Note: the PDK is modified. The flow below ran on IHP SG13G2 with a modified .lib file, in which the cells' delays, pin capacitances and power were randomly rescaled. The results are therefore not those of the original IHP SG13G2. The other PDK files (.lef, .gds, wire RC) are unchanged.

### src/rtl/sma_level_detect.sv
// sma_level_detect: divide-by-4 average of a moving sum, debounced hysteresis level,
// rise/fall events with crossing value or high-period peak on a valid/ready port.
module sma_level_detect #(
   parameter int WIDTH = 16,
   parameter int HI_TH = 1000,
   parameter int LO_TH = 500,
   parameter int HOLD  = 4
) (
   input  logic                    clk,
   input  logic                    rst,
   input  logic signed [WIDTH-1:0] sum,
   output logic signed [WIDTH-1:0] avg,
   output logic                    level,
   output logic                    evt_valid,
   input  logic                    evt_ready,
   output logic                    evt_rise,
   output logic signed [WIDTH-1:0] evt_data,
   output logic                    overrun
);
   localparam logic signed [WIDTH-1:0] HI = WIDTH'(HI_TH);
   localparam logic signed [WIDTH-1:0] LO = WIDTH'(LO_TH);
   localparam logic [3:0] HOLD_C = 4'(HOLD);
   typedef enum logic [1:0] {LOW, RISE_PEND, HIGH, FALL_PEND} state_t;
   state_t state_q, state_d;
   logic [3:0] cnt_q, cnt_d;
   logic signed [WIDTH-1:0] avg_q, avg_d, peak_q, peak_d, peak_max, ev_data, evt_data_q, evt_data_d;
   logic level_q, level_d, evt_valid_q, evt_valid_d, evt_rise_q, evt_rise_d, overrun_q, overrun_d;
   logic q_hi, q_lo, cnt_done, rise_hit, fall_hit, ev_new, load;
   always_ff @(posedge clk or negedge rst)
      if (!rst) begin
         state_q     <= LOW;
         cnt_q       <= '0;
         avg_q       <= '0;
         peak_q      <= '0;
         level_q     <= 1'b0;
         evt_valid_q <= 1'b0;
         evt_rise_q  <= 1'b0;
         evt_data_q  <= '0;
         overrun_q   <= 1'b0;
      end else begin
         state_q     <= state_d;
         cnt_q       <= cnt_d;
         avg_q       <= avg_d;
         peak_q      <= peak_d;
         level_q     <= level_d;
         evt_valid_q <= evt_valid_d;
         evt_rise_q  <= evt_rise_d;
         evt_data_q  <= evt_data_d;
         overrun_q   <= overrun_d;
      end
   always_comb begin
      avg_d    = sum >>> 2;
      q_hi     = avg_q > HI;
      q_lo     = avg_q < LO;
      peak_max = (avg_q > peak_q) ? avg_q : peak_q;
      cnt_done = cnt_q + 4'd1 == HOLD_C;
      // a completed count, or the first qualifying sample when HOLD is 1
      rise_hit = q_hi && ((state_q == LOW && HOLD_C == 4'd1) || (state_q == RISE_PEND && cnt_done));
      fall_hit = q_lo && ((state_q == HIGH && HOLD_C == 4'd1) || (state_q == FALL_PEND && cnt_done));
      state_d  = state_q;
      cnt_d    = cnt_q;
      peak_d   = peak_q;
      level_d  = level_q;
      case (state_q)
         LOW: if (q_hi) begin
            state_d = RISE_PEND;
            cnt_d   = 4'd1;
         end
         RISE_PEND: if (!q_hi) begin
            state_d = LOW;
            cnt_d   = '0;
         end else cnt_d = cnt_q + 4'd1;
         HIGH: begin
            peak_d = peak_max;
            if (q_lo) begin
               state_d = FALL_PEND;
               cnt_d   = 4'd1;
            end
         end
         FALL_PEND: begin
            peak_d = peak_max;
            if (!q_lo) begin
               state_d = HIGH;
               cnt_d   = '0;
            end else cnt_d = cnt_q + 4'd1;
         end
      endcase
      if (rise_hit) begin
         state_d = HIGH;
         level_d = 1'b1;
         peak_d  = avg_q;
         cnt_d   = '0;
      end
      if (fall_hit) begin
         state_d = LOW;
         level_d = 1'b0;
         cnt_d   = '0;
      end
      ev_new  = rise_hit | fall_hit;
      ev_data = rise_hit ? avg_q : peak_max;
   end
   always_comb begin
      // a new event only displaces the held one if that one is leaving this edge
      load        = ev_new & (~evt_valid_q | evt_ready);
      evt_valid_d = ev_new | (evt_valid_q & ~evt_ready);
      evt_rise_d  = load ? rise_hit : evt_rise_q;
      evt_data_d  = load ? ev_data : evt_data_q;
      overrun_d   = overrun_q | (ev_new & evt_valid_q & ~evt_ready);
      avg         = avg_q;
      level       = level_q;
      evt_valid   = evt_valid_q;
      evt_rise    = evt_rise_q;
      evt_data    = evt_data_q;
      overrun     = overrun_q;
   end
endmodule

### config.mk
export PLATFORM = ihp-sg13g2
export DESIGN_NAME = sma_level_detect
export DESIGN_NICKNAME = d
export VERILOG_FILES = /design/src/rtl/sma_level_detect.sv
export SDC_FILE = /design/constraint.sdc
export NUM_CORES = 1
export LEC_CHECK = 0
export ABC_AREA = 1
export BUFFER_PORTS_ARGS = -buffer_cell sg13g2_buf_2
export CAP_MARGIN = 40
export CORE_ASPECT_RATIO = 0.6
export CORE_MARGIN = 20
export CORE_UTILIZATION = 60
export CTS_BUF_LIST = sg13g2_buf_8 sg13g2_buf_16
export DETAILED_ROUTE_END_ITERATION = 8
export LIB_FILES = /design/modified/sg13g2_stdcell_typ_1p20V_25C.lib
export PLACE_DENSITY = 0.89
export SLEW_MARGIN = 20
export SYNTH_ARGS = -nofsm -noshare
export SYNTH_HDL_FRONTEND = slang
export SYNTH_SLANG_ARGS = --single-unit
### constraint.sdc
create_clock -name clk -period 2.45 [get_ports clk]
set_clock_uncertainty 0.05 [all_clocks]
set_input_delay 0.3675 -clock clk [delete_from_list [all_inputs] [get_ports clk]]
set_output_delay 0.3675 -clock clk [all_outputs]
set_load 0.01 [all_outputs]
### ihp-sg13g2_excerpts/config.mk
# From ihp-sg13g2/config.mk (excerpt)
# The design's config.mk overrides what is set with ?=.
export DONT_USE_CELLS += \
sg13g2_lgcp_1 \
sg13g2_sighold \
sg13g2_slgcp_1 \
sg13g2_dfrbp_2
export IO_PLACER_V ?= Metal2
export IO_PLACER_H ?= Metal3
export MIN_ROUTING_LAYER    ?= Metal2
export MAX_ROUTING_LAYER    ?= Metal5
### ihp-sg13g2_excerpts/tech.lef
# From ihp-sg13g2/lef/sg13g2_tech.lef (excerpt)
LAYER Metal2
  TYPE ROUTING ;
  DIRECTION VERTICAL ;
  PITCH 0.48 ;
  WIDTH 0.20 ;
END Metal2
LAYER Metal3
  TYPE ROUTING ;
  DIRECTION HORIZONTAL ;
  PITCH 0.42 ;
  WIDTH 0.20 ;
END Metal3
LAYER Metal4
  TYPE ROUTING ;
  DIRECTION VERTICAL ;
  PITCH 0.48 ;
  WIDTH 0.20 ;
END Metal4
LAYER Metal5
  TYPE ROUTING ;
  DIRECTION HORIZONTAL ;
  PITCH 0.42 ;
  WIDTH 0.20 ;
END Metal5
# From ihp-sg13g2/lef/sg13g2_stdcell.lef (excerpt)
SITE CoreSite
  CLASS CORE ;
  SIZE 0.48 BY 3.78 ;
END CoreSite
### ihp-sg13g2_excerpts/setRC.tcl
# From ihp-sg13g2/setRC.tcl (excerpt)
# Resistance in kohm and capacitance in pF, per um of wire. Final timing uses extracted values instead.
set_layer_rc -layer Metal2 -resistance 2.53519E-03 -capacitance 1.69121E-04
set_layer_rc -layer Metal3 -resistance 1.54329E-03 -capacitance 1.82832E-04
set_layer_rc -layer Metal4 -resistance 6.31424E-04 -capacitance 1.66454E-04
set_layer_rc -layer Metal5 -resistance 6.84051E-04 -capacitance 8.57431E-05
set_wire_rc -signal -resistance 2.07259E-03 -capacitance 1.73072E-04
set_wire_rc -clock -resistance 2.48603E-03 -capacitance 1.44812E-04
### ihp-sg13g2_excerpts/modified/cells.lib
/* modified .lib: these are not the original PDK's values */
/* Excerpt of the modified library that the flow read. It holds, for a selection of cell families,
   the type with the most total area after synthesis (run 1). Some cells of the worst setup path
   after synthesis (run 1) are included. Some of that path's arcs have their delay table, with only
   the index points near the path's slews and loads. Where several tables fit an arc's edges, the
   slowest sets its delay; tables that set no delay on this path are left out. Further tables are
   examples, with their first few index points only. Other cells, attributes and tables are omitted.
   */
/* /design/modified/sg13g2_stdcell_typ_1p20V_25C.lib (modified) */
library (sg13g2_stdcell_typ_1p20V_25C) {
  delay_model : table_lookup;
  capacitive_load_unit (1,pf);
  leakage_power_unit : "1pW";
  time_unit : "1ns";
  voltage_unit : "1V";
  input_threshold_pct_fall : 50;
  input_threshold_pct_rise : 50;
  nom_voltage : 1.2;
  output_threshold_pct_fall : 50;
  output_threshold_pct_rise : 50;
  slew_lower_threshold_pct_fall : 20;
  slew_lower_threshold_pct_rise : 20;
  slew_upper_threshold_pct_fall : 80;
  slew_upper_threshold_pct_rise : 80;
  power_lut_template (POWER_7x7ds1) {
    variable_1 : input_transition_time;
    variable_2 : total_output_net_capacitance;
  }
  lu_table_template (TIMING_DELAY_7x7ds1) {
    variable_1 : input_net_transition;
    variable_2 : total_output_net_capacitance;
  }
  power_lut_template (passive_POWER_7x1ds1) {
    variable_1 : input_transition_time;
  }
  cell (sg13g2_a21oi_1) {
    area : 9.072;
    cell_leakage_power : 141.951;
    pin (Y) {
      direction : "output";
      function : "!((A1*A2)+B1)";
      timing () {
        related_pin : "A1";
        timing_sense : negative_unate;
        timing_type : combinational;
        cell_rise (TIMING_DELAY_7x7ds1) {
          index_1 ("0.0186, 0.0966, 0.174");
          index_2 ("0.001, 0.0234, 0.039");
          values ( \
            "0.045972, 0.175129, 0.263361", \
            "0.0711948, 0.206939, 0.295587", \
            "0.0850019, 0.233683, 0.323459" \
          );
        }
      }
    }
    pin (A1) {
      direction : "input";
      capacitance : 0.00409893;
    }
    pin (A2) {
      direction : "input";
      capacitance : 0.00414731;
    }
    pin (B1) {
      direction : "input";
      capacitance : 0.00391447;
    }
  }
  cell (sg13g2_buf_8) {
    area : 23.5872;
    cell_leakage_power : 789.667;
    pin (X) {
      direction : "output";
      function : "A";
      timing () {
        related_pin : "A";
        timing_sense : positive_unate;
        timing_type : combinational;
        cell_rise (TIMING_DELAY_7x7ds1) {
          index_1 ("0.0966, 0.174");
          index_2 ("0.001, 0.1872");
          values ( \
            "0.0655749, 0.117387", \
            "0.0827932, 0.135979" \
          );
        }
      }
    }
    pin (A) {
      direction : "input";
      capacitance : 0.0087371;
    }
  }
  cell (sg13g2_dfrbpq_1) {
    area : 48.9888;
    cell_leakage_power : 403.308;
    pin (Q) {
      direction : "output";
      function : "IQ";
      timing () {
        related_pin : "CLK";
        timing_sense : non_unate;
        timing_type : rising_edge;
        cell_rise (TIMING_DELAY_7x7ds1) {
          index_1 ("0.0186, 0.0966, 0.174");
          index_2 ("0.001, 0.0234, 0.039");
          values ( \
            "0.109418, 0.155089, 0.18541", \
            "0.135718, 0.181791, 0.212194", \
            "0.153686, 0.199675, 0.23007" \
          );
        }
      }
    }
    pin (CLK) {
      direction : "input";
      capacitance : 0.00368367;
      internal_power () {
        rise_power (passive_POWER_7x1ds1) {
          index_1 ("0.0186, 0.0966, 0.174");
          values ( \
            "0.0135876, 0.0131124, 0.0131449" \
          );
        }
      }
    }
    pin (D) {
      direction : "input";
      capacitance : 0.00188809;
    }
    pin (RESET_B) {
      direction : "input";
      capacitance : 0.00676526;
    }
    ff (IQ,IQN) {
      clear : "RESET_B'";
      clocked_on : "CLK";
      next_state : "D";
    }
  }
  cell (sg13g2_inv_1) {
    area : 5.4432;
    cell_leakage_power : 53.5527;
    pin (Y) {
      direction : "output";
      function : "!(A)";
      internal_power () {
        related_pin : "A";
        rise_power (POWER_7x7ds1) {
          index_1 ("0.0186, 0.0966, 0.174");
          index_2 ("0.001, 0.0234");
          values ( \
            "0.00142727, 0.00183538", \
            "0.00142684, 0.0016082", \
            "0.00159932, 0.00155584" \
          );
        }
      }
    }
    pin (A) {
      direction : "input";
      capacitance : 0.00389973;
    }
  }
  cell (sg13g2_inv_2) {
    area : 7.2576;
    pin (Y) {
      direction : "output";
      function : "!(A)";
      timing () {
        related_pin : "A";
        timing_sense : negative_unate;
        timing_type : combinational;
        cell_fall (TIMING_DELAY_7x7ds1) {
          index_1 ("0.0186, 0.0966");
          index_2 ("0.001, 0.0468, 0.078");
          values ( \
            "0.00968957, 0.0401335, 0.0594474", \
            "0.0191621, 0.0656594, 0.0868224" \
          );
        }
      }
    }
    pin (A) {
      direction : "input";
      capacitance : 0.00771784;
    }
  }
  cell (sg13g2_nand2_1) {
    area : 7.2576;
    cell_leakage_power : 69.0588;
    pin (Y) {
      direction : "output";
      function : "!(A*B)";
      internal_power () {
        related_pin : "B";
        rise_power (POWER_7x7ds1) {
          index_1 ("0.0186, 0.0966, 0.174");
          index_2 ("0.001, 0.0234");
          values ( \
            "0.00149616, 0.00160932", \
            "0.00137915, 0.00150491", \
            "0.00146838, 0.00145761" \
          );
        }
      }
    }
    pin (A) {
      direction : "input";
      capacitance : 0.00271277;
    }
    pin (B) {
      direction : "input";
      capacitance : 0.00279943;
    }
  }
  cell (sg13g2_nand2_2) {
    area : 10.8864;
    pin (Y) {
      direction : "output";
      function : "!(A*B)";
      timing () {
        related_pin : "A";
        timing_sense : negative_unate;
        timing_type : combinational;
        cell_fall (TIMING_DELAY_7x7ds1) {
          index_1 ("0.0186, 0.0966");
          index_2 ("0.001, 0.0468, 0.078");
          values ( \
            "0.016933, 0.0783771, 0.118941", \
            "0.0296852, 0.10363, 0.144687" \
          );
        }
      }
    }
    pin (A) {
      direction : "input";
      capacitance : 0.00525612;
    }
    pin (B) {
      direction : "input";
      capacitance : 0.00537034;
    }
  }
  cell (sg13g2_nand4_1) {
    area : 10.8864;
    pin (Y) {
      direction : "output";
      function : "!(A*B*C*D)";
      timing () {
        related_pin : "A";
        timing_sense : negative_unate;
        timing_type : combinational;
        cell_rise (TIMING_DELAY_7x7ds1) {
          index_1 ("0.0186, 0.0966");
          index_2 ("0.001, 0.0234");
          values ( \
            "0.0166252, 0.055359", \
            "0.0320404, 0.0817388" \
          );
        }
      }
    }
    pin (A) {
      direction : "input";
      capacitance : 0.00269877;
    }
    pin (B) {
      direction : "input";
      capacitance : 0.00282972;
    }
    pin (C) {
      direction : "input";
      capacitance : 0.00284733;
    }
    pin (D) {
      direction : "input";
      capacitance : 0.00281938;
    }
  }
  cell (sg13g2_nor2_1) {
    area : 7.2576;
    cell_leakage_power : 111.947;
    pin (Y) {
      direction : "output";
      function : "!(A+B)";
    }
    pin (A) {
      direction : "input";
      capacitance : 0.00367922;
    }
    pin (B) {
      direction : "input";
      capacitance : 0.00353206;
    }
  }
  cell (sg13g2_nor2_2) {
    area : 10.8864;
    pin (Y) {
      direction : "output";
      function : "!(A+B)";
      timing () {
        related_pin : "B";
        timing_sense : negative_unate;
        timing_type : combinational;
        cell_rise (TIMING_DELAY_7x7ds1) {
          index_1 ("0.0186, 0.0966");
          index_2 ("0.001, 0.0234, 0.039");
          values ( \
            "0.019879, 0.063563, 0.092784", \
            "0.0330143, 0.0852749, 0.115152" \
          );
        }
      }
    }
    pin (A) {
      direction : "input";
      capacitance : 0.00702202;
    }
    pin (B) {
      direction : "input";
      capacitance : 0.00678123;
    }
  }
  cell (sg13g2_o21ai_1) {
    area : 9.072;
    cell_leakage_power : 103.845;
    pin (Y) {
      direction : "output";
      function : "!((A1+A2)*B1)";
      timing () {
        related_pin : "B1";
        timing_sense : negative_unate;
        timing_type : combinational;
        when : "(!A1 * A2)";
        cell_fall (TIMING_DELAY_7x7ds1) {
          index_1 ("0.0186, 0.0966");
          index_2 ("0.001, 0.0234");
          values ( \
            "0.0180142, 0.0739984", \
            "0.030278, 0.0972939" \
          );
        }
      }
    }
    pin (A1) {
      direction : "input";
      capacitance : 0.00384357;
    }
    pin (A2) {
      direction : "input";
      capacitance : 0.00380828;
    }
    pin (B1) {
      direction : "input";
      capacitance : 0.00365898;
    }
  }
  cell (sg13g2_or2_1) {
    area : 9.072;
    cell_leakage_power : 122.938;
    pin (X) {
      direction : "output";
      function : "(A+B)";
      timing () {
        related_pin : "A";
        timing_sense : positive_unate;
        timing_type : combinational;
        cell_rise (TIMING_DELAY_7x7ds1) {
          index_1 ("0.0186, 0.0966");
          index_2 ("0.001, 0.0234, 0.039");
          values ( \
            "0.045657, 0.0990962, 0.134277", \
            "0.0757596, 0.129623, 0.164846" \
          );
        }
      }
    }
    pin (A) {
      direction : "input";
      capacitance : 0.00318469;
    }
    pin (B) {
      direction : "input";
      capacitance : 0.00296328;
    }
  }
  cell (sg13g2_xnor2_1) {
    area : 14.5152;
    cell_leakage_power : 210.348;
    pin (Y) {
      direction : "output";
      function : "!(A^B)";
      timing () {
        related_pin : "A";
        timing_sense : non_unate;
        timing_type : combinational;
        cell_rise (TIMING_DELAY_7x7ds1) {
          index_1 ("0.0186, 0.0966, 0.174");
          index_2 ("0.001, 0.0234, 0.039");
          values ( \
            "0.0326377, 0.111849, 0.165808", \
            "0.0491627, 0.13115, 0.185327", \
            "0.0594283, 0.14782, 0.202466" \
          );
        }
      }
    }
    pin (A) {
      direction : "input";
      capacitance : 0.00562179;
    }
    pin (B) {
      direction : "input";
      capacitance : 0.00508831;
    }
  }
}
# results with the modified .lib
# Word-level counts from Yosys, hierarchy flattened
# Index checks and enable logic that the tools add are counted.
# word_totals
output_inout_bits	36
in_bits	19
word_cells	61
register_bits	56
# classes
bitwise	10
add_sub_neg	1
n_lt_le_gt_ge	3
n_eq_ne	8
n_reduce_logical	10
muxes	20
# op_table
cell	count
$mux 16	4
$mux 4	6
$gt 14x16->1	1
$ne 4x4->1 const B	4
$pmux 4 s4	1
$gt 14x11->1 const B	1
$lt 14x10->1 const B	1
$mux 2	6
$pmux 2 s4	1
$add 4x1->4 const B	1
$and 1x1->1	4
$eq 2x2->1 const B	2
$eq 4x3->1 const B	1
$logic_and 1x1->1	4
$or 1x1->1	4
$reduce_and 4->1	1
$reduce_bool 2->1	2
$eq 2x1->1 const B	1
$logic_not 2->1	1
$mux 1	2
$not 1->1	2
$reduce_and 2->1	1
$reduce_or 2->1	1

# Depth between registers and ports, before layout
# Gate-level depths: netlist (run 1).
# depth
ltp_word	8
depth_mapped	19
ltp_nobuf	18

# Least setup slack after synthesis (run 1)
# No wires, ideal clock.
# synth_path
path_type	reg-to-reg
from	reg avg_q[8] (netlist: avg[8])
to	reg evt_data_q[10] (netlist: evt_data[10])
arrival_ns	0.693
required_time_ns	2.321
setup_ns	0.079
stages_incl_launch_ff	12
path_slack_ns	1.627
period_less_slack_ns	0.823
path_cell_list	dfrbpq_1 > inv_2 > nor4_2 > o21ai_1 > nand4_1 > nand4_1 > nand2_2 > nand2_2 > nor2_2 > buf_8 > nand3_1 > nand2_1
# synth_via
elab_chain_len	4
word_cells_on_any_way	9
# synth_rtl
element	line	rtl
start, declared	26	logic signed [WIDTH-1:0] avg_q, avg_d, peak_q, peak_d, peak_max, ev_data, evt_data_q, evt_data_d;
start signal, assigned	43	avg_q <= avg_d;
$gt 14x11->1 / $lt 14x10->1 (equally long branches)	53, 54	
$logic_and 1x1->1, on equally long branches	58, 59	
$or 1x1->1	99	ev_new = rise_hit | fall_hit;
$and 1x1->1	104	load = ev_new & (~evt_valid_q | evt_ready);
end signal, assigned	48	evt_data_q <= evt_data_d;
end, declared	26	
# Parallel ways exist; a longest one is shown, timed or not.
# A chain may end at the register's enable or synchronous reset.

# Worst setup path in the final report (run 1)
# layout_path
from	reg avg_q[2] (netlist: avg[2])
to	reg peak_q[9]
# layout_via
elab_chain_len	4
word_cells_on_any_way	7
# layout_rtl
element	line	rtl
$gt 14x16->1	55	peak_max = (avg_q > peak_q) ? avg_q : peak_q;
$mux 16	55	
$mux 16	64	case (state_q)
$mux 16	88	if (rise_hit) begin
end signal, assigned	44	peak_q <= peak_d;
end, declared	26	
# Parallel ways exist; a longest one is shown, timed or not. The select of a mux whose other input is x is not followed.

# Use of the excerpt's cells after synthesis (run 1)
# synth_cells_by_type
cell_type	count	area_um2
dfrbpq_1	56	2743.4
nand2_1	131	950.7
inv_1	43	234.1
o21ai_1	17	154.2
buf_8	4	94.3
nor2_1	13	94.3
nand2_2	5	54.4
nand4_1	4	43.5
inv_2	4	29.0
xnor2_1	2	29.0
nor2_2	1	10.9
a21oi_1	1	9.1
or2_1	1	9.1
types not in the excerpt (11)	69	662.3
total	351	5118.4

# Slew, load and delay along the worst setup path after synthesis (run 1)
# No wires, ideal clock.
# synth_launch
path_type	reg-to-reg
launch_clk_at_ns	0.0000
# synth_arcs
cell_type	pins	edge_in_out	in_slew_ns	fanout	load_cap_pF	arc_delay_ns	out_arrival_ns
dfrbpq_1	CLK -> Q	rise -> rise	0.0000	3	0.0208	0.1434	0.1434
inv_2	A -> Y	rise -> fall	0.0651	3	0.0124	0.0253	0.1687
nor4_2	A -> Y	fall -> rise	0.0184	2	0.0065	0.0924	0.2611
o21ai_1	B1 -> Y	rise -> fall	0.0749	1	0.0027	0.0316	0.2927
nand4_1	A -> Y	fall -> rise	0.0254	1	0.0027	0.0210	0.3137
nand4_1	A -> Y	rise -> fall	0.0225	2	0.0072	0.0662	0.3799
nand2_2	A -> Y	fall -> rise	0.0713	5	0.0166	0.0373	0.4172
nand2_2	A -> Y	rise -> fall	0.0321	4	0.0170	0.0414	0.4586
nor2_2	B -> Y	fall -> rise	0.0388	7	0.0390	0.0986	0.5572
buf_8	A -> X	rise -> rise	0.1131	10	0.0291	0.0771	0.6343
nand3_1	C -> Y	rise -> fall	0.0225	1	0.0027	0.0418	0.6761
nand2_1	A -> Y	fall -> rise	0.0294	1	0.0019	0.0172	0.6933
# synth_path_end
arrival_ns	0.6933
required_time_ns	2.3207
path_slack_ns	1.6274

# results with the modified .lib
==> run summary, run 1 <==
Die Y -> 112 um
WS Path Type -> reg2reg
outcome -> finished clean
peak supply drop -> 0.0189 V
first-pass GRT wire length -> 15.5 mm
top post-synthesis cells by area -> dfrbpq_1, nand2_1, nand3_1
data required time of the worst path -> 2.44 ns
Yosys top cell area share -> 53.6%
dpl hpwl -> 7.79 mm
Vias -> 2458
final hold violation count -> 0
leak pwr -> 159 nW
Post-DRT Antenna Nets -> 0
Final nets -> 446
setup tns final -> 0 ns
Seq/Total Area, Yosys -> 53.6%
share of post-route cells with drive strength above 1 -> 17.2%
worst setup margin -> 1.24 ns
setup bufs post-CTS -> 0
drt initial violations -> 144
Layout Cells excl Fill -> 425
largest net degree at the start of global routing -> 9
drt drc -> 0
Yosys top cell by area -> dfrbpq_1
max-fanout violation count -> 0
Placer Congestion -> 0.535
Clock Root Buffer -> buf_8
final instance area -> 5810 sq um
Sw Share -> 24.1%
FF+latch count, synth -> 56
post-synthesis cell type count -> 24
Reg2Reg Depth -> 15
wl on Metal2 -> 4.37 mm
TritonCTS Buffers -> 9
Die W -> 159 um
Die ar. -> 17800 sq um
RSZ-0062 raised after global routing -> no
Via density -> 5.78
num rows -> 18
CTS resizes -> 0
Switch Pwr -> 0.793 mW
internal power -> 2.50 mW
Slew @ Worst Pin -> 0.200 ns
fill cell count -> 391
WL Metal4 -> 297 um
crit path time final -> 1.21 ns
post-placement setup slack -> 1.26 ns
Area Growth Syn to Fin -> 13.6%
core box area -> 8100 sq um
Avg Inst Size Synth -> 14.6 sq um
hold path endpoint -> evt_data[4]
initial antenna violation count -> 0
clk buf depth -> 2
placed cells -> 416
Ys Warns -> 1
synthesized instance count -> 351
CTS tree -> done
r2r endpoint -> peak_q[9]
CP arrival -> 1.20 ns
Skew-Pair Late Insertion Delay -> 0.12 ns
WHS Path Cells -> 2
Metal3 wire length -> 5.05 mm
sequential power share -> 62.9%
Worst-path clk slew -> 0.03 ns
endpoint class of the critical path -> register
tapcell count -> 0
hold path startpoint -> evt_data[4]
Net Count, Synth -> 370
Hold Crit Class -> reg2reg
Top Ports -> 55
Comb pwr share -> 20.8%
Top Metal Used -> Metal5
CP Max Fanout -> 8
Tcrit/Tclk final -> 49.4%
pwr dens -> 567 nW/um^2
Post-DP Area -> 5600 sq um
vias in the first global route -> 2459
commonest non-fill, non-tap cell in the layout -> nand2_1
Tot GR Track Use -> 7.67%
ant diodes -> 0
worst r2r src -> avg[2]
routed wire length -> 9.73 mm
starting density of the core -> 63.2%
# setup viols final -> 0
Hold-fix buffers, CTS -> 0
fin. max-slew vios -> 0
Max-cap violations -> 0
CTS Sinks -> 56
Mapped Area -> 5120 sq um
grt total ovfl -> 0
TritonRoute pass-1 iters -> 4
crit start category -> register
Port Buffer Count -> 52
commonest non-fill, non-tap cells in the layout -> nand2_1, dfrbpq_1, buf_2, nand3_1, inv_1
power after layout -> 3.29 mW
Clk pwr share -> 16.3%
fmax -> 826 MHz
Clock H-tree levels -> 3
r2r setup slk -> 1.24 ns
Routed wire per std cell -> 22.9 um
relative slew slack -> 92.0%
## layer usage
layer	vias up	GRT usage, %
Metal1	1293	-
Metal2	1083	17.3
Metal3	78	13.8
Metal4	4	0
Metal5	-	0
## cells in the mapped netlist
cell type  instances
nand2_1          131
dfrbpq_1          56
nand3_1           50
inv_1             43
o21ai_1           17
nor2_1            13
nand2_2            5
buf_8              4
inv_2              4
nand4_1            4
nand2b_1           3
buf_1              2
buf_2              2
buf_4              2
nor2b_1            2
nor3_1             2
nor4_1             2
xnor2_1            2
xor2_1             2
a21oi_1            1
inv_4              1
nor2_2             1
nor4_2             1
or2_1              1
## stage by stage
step / util (%) / hold slack [ns]
2_1_floorplan: - / 0.129
3_3_place_gp: 69.2 / 0.129
3_5_place_dp: 69.2 / 0.131
4_1_cts: 71.8 / 0.140
5_1_grt: 71.8 / 0.147
6_report: 71.8 / 0.138
## worst max-delay path by stage
stage	startpoint	to	slack, ns
4_1_cts	avg[2]	peak_q[9]	1.25
3_5_place_dp	avg[7]	peak_q[6]	1.26
2_1_floorplan	avg[8]	evt_data[10]	1.63
5_1_grt	avg[2]	peak_q[9]	1.14
3_3_place_gp	avg[2]	peak_q[11]	1.29
6_report	avg[2]	peak_q[9]	1.24
## critical path: stages, from the launching register on
cell and delay (ns):
dfrbpq_1 0.15, inv_1 0.03, nand3_1 0.05, nand2_1 0.03, inv_1 0.02, o21ai_1 0.06
nand4_1 0.08, nand4_1 0.05, nand2b_1 0.08, buf_1 0.13, nand2_2 0.08, buf_1 0.10
inv_2 0.04, buf_1 0.11, nand2_1 0.04, nand2_1 0.03
## cells by family after synthesis
| family | Yosys count | synth area share, % |
|---|---|---|
| flops | 56 | 53.6 |
| compound gates | 18 | 3.19 |
| xor+xnor | 4 | 1.13 |
| buf+inv | 58 | 8.40 |
| simple gates | 215 | 33.7 |
## state kept, by name, summed over array words and instances, names as in the netlist
register and count:
level 1, evt_data 16, evt_valid 1, state_q 2, peak_q 16, cnt_q 4
evt_rise 1, overrun 1, avg 14
## final cells by class
| class | instances | area [sq um] | share of cell area (%) |
|---|---|---|---|
| Multi-Input combinational cell | 237 | 1950 | 33.5 |
| Clock buffer | 9 | 212 | 3.65 |
| Inverter | 48 | 274 | 4.71 |
| Timing Repair Buffer | 75 | 639 | 11.0 |
| Sequential cell | 56 | 2740 | 47.2 |
## power by group through the flow
| stage | Sequential [mW] | Combinational (mW) | Clock [mW] |
|---|---|---|---|
| floorplan | 2.07 | 0.435 | 0 |
| detailed placement | 2.08 | 0.681 | 0 |
| finish | 2.07 | 0.686 | 0.537 |
| CTS | 2.07 | 0.683 | 0.543 |
| global placement | 2.07 | 0.646 | 0 |
| global route | 2.09 | 0.775 | 0.569 |
Power figures use the tool's default switching activity.
==> inputs of run 2 (changes only) <==
--- a/config.mk
+++ b/config.mk
@@ -10,11 +10,11 @@
 export CAP_MARGIN = 40
 export CORE_ASPECT_RATIO = 0.6
 export CORE_MARGIN = 20
-export CORE_UTILIZATION = 60
+export CORE_UTILIZATION = 56
 export CTS_BUF_LIST = sg13g2_buf_8 sg13g2_buf_16
 export DETAILED_ROUTE_END_ITERATION = 8
 export LIB_FILES = /design/modified/sg13g2_stdcell_typ_1p20V_25C.lib
-export PLACE_DENSITY = 0.89
+export PLACE_DENSITY = 0.84
 export SLEW_MARGIN = 20
 export SYNTH_ARGS = -nofsm -noshare
 export SYNTH_HDL_FRONTEND = slang
==> constraint.sdc (replaced) <==
create_clock -name clk -period 1.2 [get_ports clk]
set_clock_uncertainty 0.05 [all_clocks]
set_input_delay 0.18 -clock clk [delete_from_list [all_inputs] [get_ports clk]]
set_output_delay 0.18 -clock clk [all_outputs]
set_load 0.01 [all_outputs]
# results with the modified .lib
==> run summary, run 2 (synthesized netlist as in run 1, its figures left out) <==
tapcell count -> 0 (unchanged)
Slew @ Worst Pin -> 0.192 ns (-0.00858 ns)
Tcrit/Tclk final -> 85.8% (+36 points)
commonest non-fill, non-tap cell in the layout -> nand2_1
core box area -> 8360 sq um (+3.2%)
CP Max Fanout -> 8 (unchanged)
final instance area -> 5840 sq um (+0.53%)
CTS Sinks -> 56 (unchanged)
fmax -> 971 MHz (+18%)
Tot GR Track Use -> 7.59% (-0.082 points)
TritonRoute pass-1 iters -> 4 (unchanged)
Die Y -> 114 um (+2.3%)
Via density -> 5.69 (-1.7%)
Die W -> 163 um (+2.6%)
pwr dens -> 1150 nW/um^2 (+100%)
CP arrival -> 1.02 ns (-0.18 ns)
grt total ovfl -> 0 (unchanged)
peak supply drop -> 0.0464 V (+150%)
hold path startpoint -> sum[3]
CP max-delay cell -> dfrbpq_1
share of post-route cells with drive strength above 1 -> 17.2% (+0.073 points)
wl on Metal2 -> 4.50 mm (+2.9%)
first-pass GRT wire length -> 15.8 mm (+1.8%)
Final nets -> 450 (+0.90%)
starting density of the core -> 61.2% (-2.0 points)
worst r2r src -> avg[8]
crit path time final -> 1.03 ns (-0.180 ns)
Skew-Pair Late Insertion Delay -> 0.12 ns (about the same)
Reg2Reg Depth -> 11 (-4)
WHS Path Cells -> 1 (-1)
Routed wire per std cell -> 23.0 um (+0.61%)
Die ar. -> 18600 sq um (+4.9%)
Clock H-tree levels -> 3 (unchanged)
vias in the first global route -> 2624 (+6.7%)
Max-cap violations -> 0 (unchanged)
Post-DRT Antenna Nets -> 0 (unchanged)
initial antenna violation count -> 0 (unchanged)
num rows -> 18 (unchanged)
Post-DP Area -> 5630 sq um (+0.55%)
final core occ -> 69.9% (-1.9 points)
max-fanout violation count -> 0 (unchanged)
setup tns final -> 0 ns (unchanged)
setup bufs post-CTS -> 0 (unchanged)
Vias -> 2439 (-0.77%)
CTS tree -> done
Critical Path Max Stage Delay -> 0.15 ns (about the same)
Top Ports -> 55 (unchanged)
clk buf depth -> 2 (unchanged)
Clock Root Buffer -> buf_8
# setup viols final -> 0 (unchanged)
dpl hpwl -> 7.97 mm (+2.4%)
relative slew slack -> 92.4% (+0.34 points)
r2r endpoint -> evt_data[3]
fin. max-slew vios -> 0 (unchanged)
crit start category -> register
endpoint class of the critical path -> register
hold path endpoint -> avg[1]
Area Growth Syn to Fin -> 14.2%
WS Path Type -> reg2reg
Worst-path clk slew -> 0.02 ns (about the same)
RSZ-0062 raised after global routing -> no
critical-path cell list -> inv_2 -> nor4_2 -> o21ai_1 -> nand4_1 -> nand4_1 -> nand2_2 -> nand2_2 -> nor2_2 -> buf_1 -> nand3_1 -> nand2_1
leak pwr -> 167 nW (+4.4%)
Hold Crit Class -> in2reg
WL Metal4 -> 202 um (-32%)
Top Metal Used -> Metal5
final hold violation count -> 0 (unchanged)
routed wire length -> 9.88 mm (+1.6%)
Hold-fix buffers, CTS -> 0 (unchanged)
outcome -> finished clean
Metal3 wire length -> 5.11 mm (+1.2%)
drt initial violations -> 129 (-10%)
TritonCTS Buffers -> 9 (unchanged)
Port Buffer Count -> 52 (unchanged)
commonest non-fill, non-tap cells in the layout -> nand2_1, dfrbpq_1, buf_2, nand3_1, inv_1
ant diodes -> 0 (unchanged)
r2r setup slk -> 0.17 ns (-1.07 ns)
power after layout -> 6.73 mW (+100%)
data required time of the worst path -> 1.19 ns (-1.25 ns)
drt drc -> 0 (unchanged)
largest net degree at the start of global routing -> 9 (unchanged)
Placer Congestion -> 0.519 (-2.9%)
CTS resizes -> 0 (unchanged)
-- run 2: through the flow --
step	setup slack (ns)	hold slack [ns]	std cells
final	0.170	0.0700	429
after global routing	0.0911	0.0558	429
after CTS	0.177	0.0630	429
after detailed placement	0.191	0.135	420
after global placement	0.210	0.130	420
after floorplan	0.377	0.129	351
-- run 2: worst max path at each step --
| stage | slack (ns) | end | cells after the start | start |
|---|---|---|---|---|
| after floorplan | 0.38 | evt_data[10] | 11 | avg[8] |
| after global placement | 0.21 | evt_data[1] | 11 | avg[8] |
| after detailed placement | 0.19 | evt_data[3] | 11 | avg[8] |
| after CTS | 0.18 | evt_data[3] | 11 | avg[8] |
| after global routing | 0.09 | evt_data[6] | 11 | avg[8] |
| final | 0.17 | evt_data[3] | 11 | avg[8] |
-- run 2: layout make-up --
class | instances | area [sq um]
multi-input cells | 237 | 1950
repair buffers | 79 | 670
flip-flops and latches | 56 | 2740
fillers | 429 | 2520
inverters | 48 | 274
clock buffers | 9 | 212
-- run 2: report_power, final --
| group | switching [mW] | internal [mW] |
|---|---|---|
| clock network | 0.493 | 0.606 |
| logic | 0.881 | 0.516 |
| registers | 0.242 | 3.99 |
-- run 2: worst max-delay path: cells and delay by family (launching register included) --
kind	cells	cell delay (ns)
AOI/OAI and AO/OA	1	0.05
buffers and inverters	2	0.16
and+or+nand+nor	8	0.56
DFF	1	0.15
-- run 2: metal layers --
| metal | vias up | GRT usage, % |
|---|---|---|
| Metal1 | 1304 | - |
| Metal2 | 1075 | 16.5 |
| Metal3 | 54 | 13.9 |
| Metal4 | 6 | 0.102 |
| Metal5 | - | 0.134 |
==> inputs of run 3 (changes only) <==
--- a/config.mk
+++ b/config.mk
@@ -9,12 +9,13 @@
 export BUFFER_PORTS_ARGS = -buffer_cell sg13g2_buf_2
 export CAP_MARGIN = 40
 export CORE_ASPECT_RATIO = 0.6
-export CORE_MARGIN = 20
-export CORE_UTILIZATION = 56
+export CORE_MARGIN = 25
+export CORE_UTILIZATION = 55
 export CTS_BUF_LIST = sg13g2_buf_8 sg13g2_buf_16
 export DETAILED_ROUTE_END_ITERATION = 8
+export HOLD_SLACK_MARGIN = 0.12
 export LIB_FILES = /design/modified/sg13g2_stdcell_typ_1p20V_25C.lib
-export PLACE_DENSITY = 0.84
+export PLACE_DENSITY = 0.83
 export SLEW_MARGIN = 20
 export SYNTH_ARGS = -nofsm -noshare
 export SYNTH_HDL_FRONTEND = slang
# results with the modified .lib
==> run summary, run 3 (synthesized netlist as in run 1, its figures left out) <==
RSZ-0062 raised after global routing -> no
CP max-delay cell -> dfrbpq_1
grt total ovfl -> 0 (unchanged)
Buf/Inv on CP -> 3 (+1)
Hold Crit Class -> reg2reg
routed wire length -> 10.6 mm (+7.6%)
CP Max Fanout -> 8 (unchanged)
Post-DRT Antenna Nets -> 0 (unchanged)
Area Growth Syn to Fin -> 17.9%
Die Y -> 125 um (+9.4%)
Vias -> 2558 (+4.9%)
relative slew slack -> 92.2% (-0.14 points)
CTS Sinks -> 56 (unchanged)
# setup viols final -> 0 (unchanged)
Tot GR Track Use -> 6.79% (-0.80 points)
vias in the first global route -> 2648 (+0.91%)
Port Buffer Count -> 52 (unchanged)
outcome -> finished clean
crit path time final -> 1.06 ns (+0.0296 ns)
CP arrival -> 1.05 ns (+0.03 ns)
commonest non-fill, non-tap cell in the layout -> nand2_1
Via density -> 5.84 (+2.7%)
largest net degree at the start of global routing -> 9 (unchanged)
final instance area -> 6040 sq um (+3.3%)
Worst-path clk slew -> 0.02 ns (about the same)
endpoint class of the critical path -> register
Crit path top cell by count -> nand2_1
Die ar. -> 21800 sq um (+17%)
Placer Congestion -> 0.514 (-1.0%)
CP top delay family -> simple AND/OR/NAND/NOR gates
peak supply drop -> 0.0222 V (-52%)
first-pass GRT wire length -> 17.0 mm (+7.7%)
data required time of the worst path -> 1.19 ns (about the same)
crit start category -> register
max-fanout violation count -> 0 (unchanged)
clk buf depth -> 2 (unchanged)
drt drc -> 0 (unchanged)
TritonCTS Buffers -> 9 (unchanged)
Final nets -> 459 (+2.0%)
Tcrit/Tclk final -> 88.3% (+2.5 points)
fill cell count -> 439 (+2.3%)
Max-cap violations -> 0 (unchanged)
Clock H-tree levels -> 3 (unchanged)
CTS resizes -> 0 (unchanged)
post-placement setup slack -> 0.163 ns (-0.0288 ns)
share of post-route cells with drive strength above 1 -> 16.9% (-0.35 points)
num rows -> 19 (+1)
Routed wire per std cell -> 24.3 um (+5.3%)
Post-DP Area -> 5600 sq um (-0.64%)
dpl hpwl -> 8.41 mm (+5.5%)
Skew-Pair Late Insertion Delay -> 0.12 ns (about the same)
final hold violation count -> 0 (unchanged)
pwr dens -> 1120 nW/um^2 (-2.6%)
setup tns final -> 0 ns (unchanged)
fin. max-slew vios -> 0 (unchanged)
ant diodes -> 0 (unchanged)
CTS tree -> done
core box area -> 8890 sq um (+6.4%)
power after layout -> 6.77 mW (+0.59%)
critical-path cell list -> inv_1 -> nor2_1 -> nor2_1 -> nor2_1 -> nand2_1 -> nand2b_1 -> nand2b_1 -> nand2_1 -> nand3_1 -> nand2_1 -> nand2_1 -> nand2_2 -> buf_1 -> buf_1 -> nand3_1 -> nand3_1 -> nand2_1
tapcell count -> 0 (unchanged)
Top Ports -> 55 (unchanged)
TritonRoute pass-1 iters -> 4 (unchanged)
commonest non-fill, non-tap cells in the layout -> nand2_1, dfrbpq_1, buf_2, nand3_1, inv_1
fmax -> 944 MHz (-2.8%)
starting density of the core -> 57.5% (-3.7 points)
Clock Root Buffer -> buf_8
drt initial violations -> 151 (+17%)
leak pwr -> 198 nW (+19%)
initial antenna violation count -> 0 (unchanged)
WS Path Type -> reg2reg
Die W -> 175 um (+6.8%)
Slew @ Worst Pin -> 0.195 ns (+0.00346 ns)
Critical Path Max Stage Delay -> 0.16 ns (about the same)
worst setup margin -> 0.141 ns (-0.0296 ns)
[run 3: changes by cell type in the layout (fill, tap and decap cells not counted)]
cell,change
dlygate4sd3_1,+14
buf_1,-5
[run 3: path summary, 6_finish.rpt]
path,slack [ns],depth (start not counted),to,from
max in group asynchronous,0.61,3,evt_data[7],rst
worst max register to register,0.14,17,evt_data[7],peak_q[3]
worst min-delay path,0.14,2,overrun,overrun
min in group asynchronous,0.17,1,avg[10],rst
worst min register to register,0.14,2,overrun,overrun
worst max-delay path,0.14,17,evt_data[7],peak_q[3]
[run 3: worst reg2reg max path, delay by kind of cell, from the launching register on]
family	cells	stage delay [ns]
flops	1	0.16
simple gates	14	0.47
buf+inv	3	0.28
[run 3: final cells by class]
| type | count | area (sq um) | share of cell area, % |
|---|---|---|---|
| flip-flops and latches | 56 | 2740 | 45.4 |
| repair buffers | 88 | 862 | 14.3 |
| clock buffers | 9 | 212 | 3.52 |
| multi-input cells | 237 | 1950 | 32.2 |
| inverters | 48 | 274 | 4.54 |
[run 3: metrics by stage]
stage	util [%]	std cells	hold WS (ns)
6_report	67.9	438	0.136
4_1_cts	67.9	438	0.136
2_1_floorplan	-	351	0.129
3_5_place_dp	62.9	415	0.130
3_3_place_gp	62.9	415	0.130
5_1_grt	67.9	438	0.146
[run 3: where the power goes]
group          internal, mW  switching (mW)
Clock                 0.606           0.495
Combinational         0.533           0.897
Sequential             3.99           0.248
[run 3: routing by layer]
metal   track usage, %  vias up  routed length, um
Metal1               -     1320                  -
Metal2            14.8     1163               4710
Metal3            12.3       75               5500
Metal4           0.410        0                422
Metal5               0        -                  0
[run 3: timing repair]
item / in CTS / in global routing
hold buffers: 14 / 0
setup endpoints to repair: 0 / 0
setup buffers: 0 / 0
hold endpoints to repair: 14 / 0
